## config.mk

```make
export PLATFORM = asap7
export DESIGN_NAME = traffic_phase_sequencer
export DESIGN_NICKNAME = d
export VERILOG_FILES = /design/src/rtl/traffic_pkg.sv /design/src/rtl/traffic_phase_sequencer_timer.sv /design/src/rtl/traffic_phase_sequencer.sv
export SDC_FILE = /design/constraint.sdc
export NUM_CORES = 1
export LEC_CHECK = 0
export BUFFER_PORTS_ARGS = -buffer_cell BUFx3_ASAP7_75t_R
export CORE_AREA = 1 1 6.7 9.1
export CORNER = TC
export CTS_CLUSTER_DIAMETER = 10
export DETAILED_ROUTE_END_ITERATION = 16
export DIE_AREA = 0 0 7.7 10.1
export PLACE_DENSITY = 0.87
export SETUP_SLACK_MARGIN = 50.0
export SKIP_CTS_REPAIR_TIMING = 1
export SYNTH_ARGS = -nofsm -noshare
export SYNTH_HDL_FRONTEND = slang
export SYNTH_HIERARCHICAL = 1
export SYNTH_MINIMUM_KEEP_SIZE = 0
export SYNTH_SLANG_ARGS = --single-unit
export TNS_END_PERCENT = 5
```

## constraint.sdc

```tcl
# times in ps, capacitances in fF
create_clock -name clk -period 1025 [get_ports clk]
set_input_delay 102.5 -clock clk [delete_from_list [all_inputs] [get_ports clk]]
set_output_delay 102.5 -clock clk [all_outputs]
set_load 2 [all_outputs]
```

## src/rtl/traffic_pkg.sv

```systemverilog
// Shared types and constants for the traffic phase sequencer.
package traffic_pkg;

    typedef enum logic [2:0] {
        StIdle   = 3'd0,
        StGreen  = 3'd1,
        StYellow = 3'd2,
        StAllred = 3'd3,
        StEmerg  = 3'd4
    } phase_e;

    localparam logic [2:0] LampR = 3'b001;
    localparam logic [2:0] LampY = 3'b010;
    localparam logic [2:0] LampG = 3'b100;

    // Width of a road index; never narrower than one bit.
    function automatic int unsigned road_width(input int unsigned roads);
        return (roads > 1) ? $clog2(roads) : 1;
    endfunction

endpackage

```

## src/rtl/traffic_phase_sequencer_timer.sv

```systemverilog
// Loadable down-counter shared by every timed phase; holds at zero.
module phase_timer #(
    parameter int unsigned Width = 5
) (
    input  logic             clk,
    input  logic             reset,
    input  logic             load,
    input  logic [Width-1:0] load_value,
    output logic [Width-1:0] value,
    output logic             zero
);

    logic [Width-1:0] cnt_q;

    always_ff @(posedge clk or negedge reset) begin
        if (!reset) begin
            cnt_q <= '0;
        end else if (load) begin
            cnt_q <= load_value;
        end else if (cnt_q != '0) begin
            cnt_q <= cnt_q - Width'(1);
        end
    end

    assign value = cnt_q;
    assign zero  = (cnt_q == '0);

endmodule

```

## src/rtl/traffic_phase_sequencer.sv

```systemverilog
// N-road traffic light controller: FSM, road pointer, pedestrian latches and lamp decode.
module traffic_phase_sequencer
    import traffic_pkg::*;
#(
    parameter int unsigned ROADS     = 4,
    parameter int unsigned CNT_W     = 4,
    parameter int unsigned PED_EXTRA = 3,
    localparam int unsigned RoadW    = road_width(ROADS)
) (
    input  logic                   clk,
    input  logic                   reset,
    input  logic                   enable,
    input  logic [ROADS*CNT_W-1:0] green_time,
    input  logic [CNT_W-1:0]       yellow_time,
    input  logic [CNT_W-1:0]       allred_time,
    input  logic [ROADS-1:0]       ped_req,
    input  logic                   emerg_req,
    input  logic [RoadW-1:0]       emerg_road,
    output logic [3*ROADS-1:0]     lamps,
    output logic [ROADS-1:0]       ped_walk,
    output logic [RoadW-1:0]       active_road,
    output logic [2:0]             phase
);

    localparam int unsigned TW = CNT_W + 1;

    phase_e           state_q, state_d;
    logic [RoadW-1:0] road_q, road_d;
    logic [ROADS-1:0] pend_q, pend_d;
    logic             grant_q, grant_d;

    logic             tmr_load;
    logic [TW-1:0]    tmr_load_value;
    logic [TW-1:0]    tmr_value;
    logic             tmr_zero;
    logic             expired;

    logic [CNT_W-1:0] green_sel;
    logic [TW-1:0]    green_total;
    logic [RoadW-1:0] road_next;

    // A duration of T (0 treated as 1) runs for exactly max(T,1) cycles.
    function automatic logic [TW-1:0] load_for(input logic [TW-1:0] t);
        return (t == '0) ? '0 : t - TW'(1);
    endfunction

    phase_timer #(
        .Width(TW)
    ) u_timer (
        .clk       (clk),
        .reset     (reset),
        .load      (tmr_load),
        .load_value(tmr_load_value),
        .value     (tmr_value),
        .zero      (tmr_zero)
    );

    assign expired     = tmr_zero && (tmr_value == '0);
    assign green_sel   = green_time[road_q*CNT_W +: CNT_W];
    assign green_total = TW'(green_sel) + (pend_q[road_q] ? TW'(PED_EXTRA) : '0);
    assign road_next   = (road_q == RoadW'(ROADS - 1)) ? '0 : road_q + RoadW'(1);

    always_comb begin
        state_d        = state_q;
        road_d         = road_q;
        pend_d         = pend_q | ped_req;
        grant_d        = grant_q;
        tmr_load       = 1'b0;
        tmr_load_value = '0;
        unique case (state_q)
            StIdle: begin
                if (enable) begin
                    state_d        = StAllred;
                    road_d         = '0;
                    tmr_load       = 1'b1;
                    tmr_load_value = load_for(TW'(allred_time));
                end
            end
            StAllred: begin
                if (expired) begin
                    if (!enable) begin
                        state_d = StIdle;
                    end else if (emerg_req) begin
                        state_d = StEmerg;
                        road_d  = emerg_road;
                    end else begin
                        // Granting clears this road's latch even against a same-cycle press.
                        state_d        = StGreen;
                        grant_d        = pend_q[road_q];
                        pend_d[road_q] = 1'b0;
                        tmr_load       = 1'b1;
                        tmr_load_value = load_for(green_total);
                    end
                end
            end
            StGreen: begin
                if (emerg_req && (road_q == emerg_road)) begin
                    state_d = StEmerg;
                    grant_d = 1'b0;
                end else if (emerg_req || !enable || expired) begin
                    state_d        = StYellow;
                    grant_d        = 1'b0;
                    tmr_load       = 1'b1;
                    tmr_load_value = load_for(TW'(yellow_time));
                end
            end
            StYellow: begin
                if (expired) begin
                    state_d        = StAllred;
                    road_d         = road_next;
                    tmr_load       = 1'b1;
                    tmr_load_value = load_for(TW'(allred_time));
                end
            end
            StEmerg: begin
                if (!emerg_req) begin
                    state_d        = StYellow;
                    tmr_load       = 1'b1;
                    tmr_load_value = load_for(TW'(yellow_time));
                end
            end
            default: begin
                state_d = StIdle;
            end
        endcase
    end

    always_ff @(posedge clk or negedge reset) begin
        if (!reset) begin
            state_q <= StIdle;
            road_q  <= '0;
            pend_q  <= '0;
            grant_q <= 1'b0;
        end else begin
            state_q <= state_d;
            road_q  <= road_d;
            pend_q  <= pend_d;
            grant_q <= grant_d;
        end
    end

    always_comb begin
        lamps    = {ROADS{LampR}};
        ped_walk = '0;
        for (int unsigned r = 0; r < ROADS; r++) begin
            if (road_q == RoadW'(r)) begin
                if (state_q == StGreen || state_q == StEmerg) begin
                    lamps[3*r +: 3] = LampG;
                end else if (state_q == StYellow) begin
                    lamps[3*r +: 3] = LampY;
                end
                ped_walk[r] = grant_q && (state_q == StGreen);
            end
        end
    end

    assign active_road = road_q;
    assign phase       = state_q;

endmodule

```

==> metrics.md, run 1 <==
| Metric | Value |
|---|---|
| Status | `complete, no violations` |
| Largest family of logic cells by synthesized area | `simple AND/OR/NAND/NOR gates` |
| Yosys warning count | `33` |
| Root Driver | `BUFx2` |
| Tot Pwr | `approximately 0.00018 W` |
| Hold Slack | `52.35 ps` |
| Clk sink count | `15` |
| Worst skew pair latency | `44 ps` |
| Cell taking the most area after synthesis | `DFFASRHQNx1` |
| CTS clock-pin slew for the worst setup and hold paths | `29 ps` |
| Placement Rows | `29` |
| XOR/XNOR share of the synthesized area | `0.03256` |
| Share of post-route cells with drive strength above 1 | `0.4261` |
| Placed inst area | `30.98 sq um` |
| Yosys top cell area share | `0.2267` |
| Switch share | `0.4571` |
| WL M2 | `between 150 and 200 microns` |
| Slowest cell on crit path | `DFFASRHQNx1` |
| Placed insts | `roughly 340` |
| CTS tree | `done` |
| Routability cong. | `roughly 0.53` |
| Synthesized flop and latch total | `15` |
| Clock power frac | `0.071` |
| Final Hold Fails | `0` |
| Main synth FF type | `DFFASRHQNx1` |
| Length of the first detailed-routing pass in iterations | `3` |
| Pleak | `about 26 nW` |
| Largest net degree at the start of global routing | `32` |
| Post-route ant nets | `0` |
| Crit end category | `primary output` |
| Critical path type | `reg2out` |
| Worst Setup Start Kind | `register` |
| Post-synthesis simple-gate area fraction | `0.3459` |
| # H-tree levels | `1` |
| Largest cells by area after synthesis | `DFFASRHQNx1 (23%), OA211x2 (7.0%), NAND2x1 (6.6%)` |
| Vias | `~2200` |
| Setup violators final | `0` |
| Core Footprint | `between 40 and 50 sq um` |
| Fraction of registers with async set/reset | `1.000` |
| Max Cap Viol | `0` |
| Die H | `10.10 microns` |
| Fmax | `2219 MHz` |
| DR WL/cell | `about 1.5 microns` |
| Final Cycle Share | `0.4397` |
| WP data required | `just over 900 ps` |
| Hold Path Class | `in2async` |
| Drt initial violations | `15` |
| Drt total wl | `512 microns` |
| Cell variety after synth | `42` |
| Initial core utilization | `0.5649` |
| Dpl hpwl | `435.5 microns` |
| Worst-case clock skew | `4.051 ps` |
| Syn Std Cell Area | `25.08 sq um` |
| Critical path peak fanout | `11` |
| Synth Area per Inst | `about 0.11 sq um` |
| First-pass GRT wire length | `849 microns` |
| Final net count | `319` |
| Highest routed layer | `M5` |
| Crit path max-delay family | `simple AND/OR/NAND/NOR gates` |
| CP cell instances | `INVx1 -> AND3x1 -> OR2x2 -> AO21x1 -> AND3x1 -> INVx1 -> BUFx3` |
| M4 wire len | `47 microns` |
| DRC viols | `0` |
| Max-slew violation count | `0` |
| # diodes | `0` |
| Total CTS buffers | `3` |
| Buffers on Ports | `54` |
| Critical path buffers and inverters | `3` |
| Vias in the first global route | `roughly 2100` |
| P_int | `0.00009706 W` |
| Vias/cell | `6.325` |
| Fin cells | `342` |
| GRT overflow | `0` |
| GRT Total Usage | `0.08221` |
| Clock Path Buffers | `2` |
| Post-synthesis cell count | `222` |
| Final instance area | `between 30 and 40 sq um` |
| Sequential area share after synthesis | `0.2267` |
| Combinational share of power | `0.721` |
| Tmin final | `450.6 ps` |
| Flop pwr share | `0.208` |
| I/O pins | `55` |
| Slew margin rel. | `0.2371` |
| Die Width | `7.700 microns` |
| TNS Setup | `0 ps` |
| Critical path's largest stage delay | `96 ps` |
| Slew of the pin with the lowest slew margin | `roughly 240 ps` |
| RSZ-0062 raised after global routing | `no` |
| PD cells | `5694 nW/um^2` |
| Compound-Gate Fraction of Synth Area | `0.2721` |
| Area grow syn2layout | `25.23%` |
| Sw power | `roughly 0.000082 W` |
| Die ar. | `77.77 sq um` |
| Adder-Cell Fraction of Synth Area | `0` |
| Routed wire length on M3 | `276 microns` |
| Max rail drop VDD | `2.922 mV` |
| Worst Path Arrival | `around 350 ps` |
-- worst register-to-register path, stage delays in order, from the launching register on --
cell and delay (ps):
DFFASRHQNx1 163, XOR2x1 49, AND3x4 34, INVx1 8, AO32x1 36, OR3x1 59
INVx5 18, AND4x1 32, AO221x2 28
-- metal layers --
metal / track usage / vias to the layer above
M3: 0.1863 / 131
M5: 0.02818 / 0
M6: 0 / 0
M7: 0 / -
M2: 0.1552 / 1117
M4: 0.02464 / 36
M1: - / 879
-- logic make-up after synthesis --
kind of cell / Yosys count
AND/OR/NAND/NOR: 94
XOR/XNOR: 5
buffers and inverters: 48
other: 2
AO/OA/AOI/OAI: 58
flip-flops: 15
-- registers in the layout (all words and copies together), names as in the netlist --
name,flops
u_timer/value,5
pend_q,4
phase,3
active_road,2
grant_q,1
-- power by group through the flow --
| stage | registers, W | logic [W] | clock network [W] |
|---|---|---|---|
| final | 0.0000371 | 0.000129 | 0.0000127 |
| after global routing | 0.0000379 | 0.000134 | 0.0000135 |
| after CTS | 0.0000370 | 0.000129 | 0.0000130 |
| after detailed placement | 0.0000375 | 0.000128 | 0 |
| after global placement | 0.0000375 | 0.000127 | 0 |
| after floorplan | 0.0000285 | 0.000122 | 0 |
-- cell usage after synthesis (all sizes together) (2+ instances only) --
master and count:
OR4 4, INV 39, AO21 11, OA21 7
AND4 7, AOI21 2, OR2 6, OAI21 4
OA211 15, AND2 17, XOR2 2, AND3 18
NOR2 14, XNOR2 3, AO221 4, AOI22 3
AO32 5, BUF 9, AO22 3, DFFASRHQN 15
OR3 8, TIEHI 2, NAND2 19
-- placed cells by master (no fill, tap or decap), types with 2 or more instances in the layout --
master       count
BUFx3           54
INVx1           32
NAND2x1         19
AND3x1          17
AND2x2          16
OA211x2         15
DFFASRHQNx1     15
TIEHIx1         15
NOR2x1          14
AO21x1          11
OR3x1            8
AND4x1           7
OA21x2           7
OR2x2            5
AO32x1           5
OR4x1            4
OAI21x1          4
INVx2            3
XNOR2x2          3
AOI22x1          3
BUFx2            3
INVx3            2
AO221x1          2
AOI21x1          2
AO22x2           2
AO221x2          2
-- worst paths after layout --
| check | slack [ps] | end | cells after the start | from |
|---|---|---|---|---|
| min in group clk | 58 | pend_q[2] | 1 | pend_q[2] |
| max in group asynchronous | 954 | pend_q[0] | 1 | reset |
| hold reg to reg | 58 | pend_q[2] | 1 | pend_q[2] |
| hold / removal | 52 | phase[0] | 1 | reset |
| setup / recovery | 574 | lamps[0] | 7 | phase[0] |
| setup reg to reg | 581 | u_timer/value[2] | 8 | active_road[0] |
-- cell type report --
cell class                 instances  area (sq um)
clock buffer                       4        0.4228
fill                             261         12.99
inverter                          39         1.910
multi-input combinational        157         16.32
sequential                        15         5.686
tap                               58         1.691
tie                               15        0.6561
timing repair buffer              54         4.724
-- metrics by stage --
stage,worst slack (ps),util
global placement,590.2,0.6979
floorplan,651.8,-
CTS,575.2,0.7074
detailed placement,586.8,0.6979
global route,557.8,0.7074
finish,574.4,0.7074
Note: power is estimated with default switching activity, not from simulation.
==> run 2: changes to the inputs <==
- CORE_AREA: 1 1 6.7 9.1 -> 1 1 7.2 9.8
- DIE_AREA: 0 0 7.7 10.1 -> 0 0 8.2 10.8
- PLACE_DENSITY: 0.87 -> 0.78
- clock period: 1025 -> 370 ps (I/O delays scaled with it)
==> run 2 against run 1 <==
Effect of this change: utilization is 8.3 points lower; die area is 14% higher; total power grew to 2.9 times the previous value; first-iteration DRC count grew to 3.4 times the previous value; combinational power grew to 3.2 times the previous value; global-route usage is 0.44 points lower; count of clock-buffer cells in the layout stayed put; routed wire length is 8.4% higher; non-clock buffer count is 17 higher.
==> metrics.md, run 2 (synthesis results as in run 1) <==
| Metric | Value |
|---|---|
| First-pass GRT wire length | `893 microns (+5.2%)` |
| Busiest grt layer | `M3` |
| Vias/cell | `6.205 (-1.9%)` |
| Critical path type | `reg2reg` |
| DRC viols | `0 (unchanged)` |
| Worst Setup SP | `u_timer/value[1]` |
| Most frequent cells in the layout | `BUFx3 (68), INVx1 (32), NAND2x1 (19), AND3x1 (17), AND2x2 (16)` |
| TNS Setup | `0 ps (unchanged)` |
| Area grow syn2layout | `32.38%` |
| Max-slew violation count | `0 (unchanged)` |
| Length of the first detailed-routing pass in iterations | `2 (-1)` |
| Share of post-route cells with drive strength above 1 | `0.4618 (+0.03574)` |
| Dpl hpwl | `461.7 microns (+6.0%)` |
| Total CTS buffers | `3 (unchanged)` |
| Worst reg2reg endpoint | `u_timer/value[2]` |
| Core Footprint | `53.19 sq um (+20%)` |
| Initial core utilization | `0.4715 (-0.09337)` |
| Die Width | `8.200 microns (+6.5%)` |
| Final net count | `336 (+5.3%)` |
| Max Cap Viol | `0 (unchanged)` |
| GRT Total Usage | `0.07781 (-0.004404)` |
| CTS clock-pin slew for the worst setup and hold paths | `30 ps (about the same)` |
| Most common cell after layout, fill and taps aside | `BUFx3` |
| Pre-CTS WS | `12.53 ps (-574.2 ps)` |
| Final Cycle Share | `0.9517` |
| Routability cong. | `0.5382 (+1.8%)` |
| Routing usage on M2 | `0.1374 (-0.01776)` |
| Post-route ant nets | `0 (unchanged)` |
| Largest register FFs | `5 (unchanged)` |
| Status | `complete, no violations` |
| HP Start | `ped_req[1]` |
| Root Driver | `BUFx2` |
| Slew margin rel. | `0.7960 (+0.5589)` |
| Die ar. | `88.56 sq um (+14%)` |
| R2R setup slack | `18 ps (-563 ps)` |
| WP data required | `413 ps (-510 ps)` |
| Reg2Reg Depth | `11 (+3)` |
| Critical R2R Launch | `u_timer/value[1]` |
| Die H | `10.80 microns (+6.9%)` |
| Worst Setup EP | `u_timer/value[2]` |
| Vias in the first global route | `2166 (+3.6%)` |
| Slew of the pin with the lowest slew margin | `65.28 ps (-178.9 ps)` |
| # diodes | `0 (unchanged)` |
| Placement Rows | `32 (+10%)` |
| Worst-case clock skew | `3.792 ps (-0.2589 ps)` |
| Final instance area | `33.20 sq um (+5.7%)` |
| Vias | `2265 (+4.7%)` |
| Crit end category | `register` |
| Worst Path Arrival | `395 ps (+47 ps)` |
| Final WS setup | `17.88 ps (-556.5 ps)` |
| DR WL/cell | `1.521 microns (+1.6%)` |
| Drt initial violations | `51 (+36)` |
| CTS tree | `done` |
| Clk sink count | `15 (unchanged)` |
| Clock Path Buffers | `2 (unchanged)` |
| Worst skew pair latency | `44 ps (about the same)` |
| Hold Path Class | `in2reg` |
| I/O pins | `55 (unchanged)` |
| Worst Setup Start Kind | `register` |
| M3 Track Usage GR | `0.1858 (-0.0005171)` |
| Setup violators final | `0 (unchanged)` |
| PD cells | `15860 nW/um^2 (+180%)` |
| Buffers on Ports | `54 (unchanged)` |
| Max rail drop VDD | `3.768 mV (+29%)` |
| Pleak | `28.84 nW (+9.0%)` |
| Placed inst area | `32.21 sq um (+4.0%)` |
| Critical path peak fanout | `5 (-6)` |
| Largest net degree at the start of global routing | `22 (-31%)` |
| Final Hold Fails | `0 (unchanged)` |
| Final core occ | `0.6242 (-0.08321)` |
| Fmax | `2840 MHz` |
| # H-tree levels | `1 (unchanged)` |
| Drt total wl | `555 microns (+8.4%)` |
| GRT overflow | `0 (unchanged)` |
| RSZ-0062 raised after global routing | `yes` |
| Tmin final | `352.1 ps` |
| M4 usage | `0.02391 (-0.0007285)` |
[run 2: changes by cell type in the layout (fill, tap and decap cells not counted)]
cell,delta
AND5x1,-1
BUFx3,+14
AND5x2,+1
BUFx2,+3
[run 2: how the worst min path moves through the flow]
| stage | end | slack [ps] | depth (start not counted) |
|---|---|---|---|
| after floorplan | active_road[0] | 16 | 0 |
| after global placement | phase[1] | 40 | 1 |
| after detailed placement | phase[1] | 41 | 1 |
| after CTS | phase[1] | -15 | 1 |
| after global routing | pend_q[1] | 2 | 3 |
| final | pend_q[1] | 5 | 3 |
[run 2: area by class of cell]
cell class / instances / area [sq um]
tie cells: 15 / 0.6561
inverters: 39 / 1.910
clock buffers: 4 / 0.4228
well taps: 64 / 1.866
repair buffers: 71 / 6.167
fillers: 311 / 19.99
multi-input cells: 157 / 16.49
flip-flops and latches: 15 / 5.686
[run 2: worst max-delay path, cell delays in order, from the launching register on]
cell,delay (ps)
DFFASRHQNx1,67
INVx2,16
OR4x1,45
INVx1,17
INVx1,10
OR3x1,32
NAND2x1,16
AO32x1,32
OR3x1,31
INVx5,11
OA211x2,36
AO221x2,36
[run 2: metal layers]
layer  wire length, microns  part of all wire  vias up
M7                        0                 0        -
M6                        0                 0        0
M5                       35             0.063        0
M4                       43             0.077       42
M3                      305              0.55      126
M2                      171              0.31     1185
M1                        -                 -      912
[run 2: through the flow]
| stage | hold slack, ps | instances | total power (W) |
|---|---|---|---|
| finish | 4.909 | 365 | 0.0005265 |
| CTS | -14.68 | 360 | 0.0005209 |
| floorplan | 15.84 | 235 | 0.0004176 |
| global placement | 40.06 | 356 | 0.0004806 |
| global route | 2.217 | 365 | 0.0005468 |
| detailed placement | 40.59 | 356 | 0.0004844 |
[run 2: report_power, final]
| group | internal (W) | switching (W) |
|---|---|---|
| registers | 0.0000625 | 0.0000122 |
| logic | 0.000208 | 0.000208 |
| clock network | 0.0000196 | 0.0000165 |
| total | 0.000290 | 0.000236 |
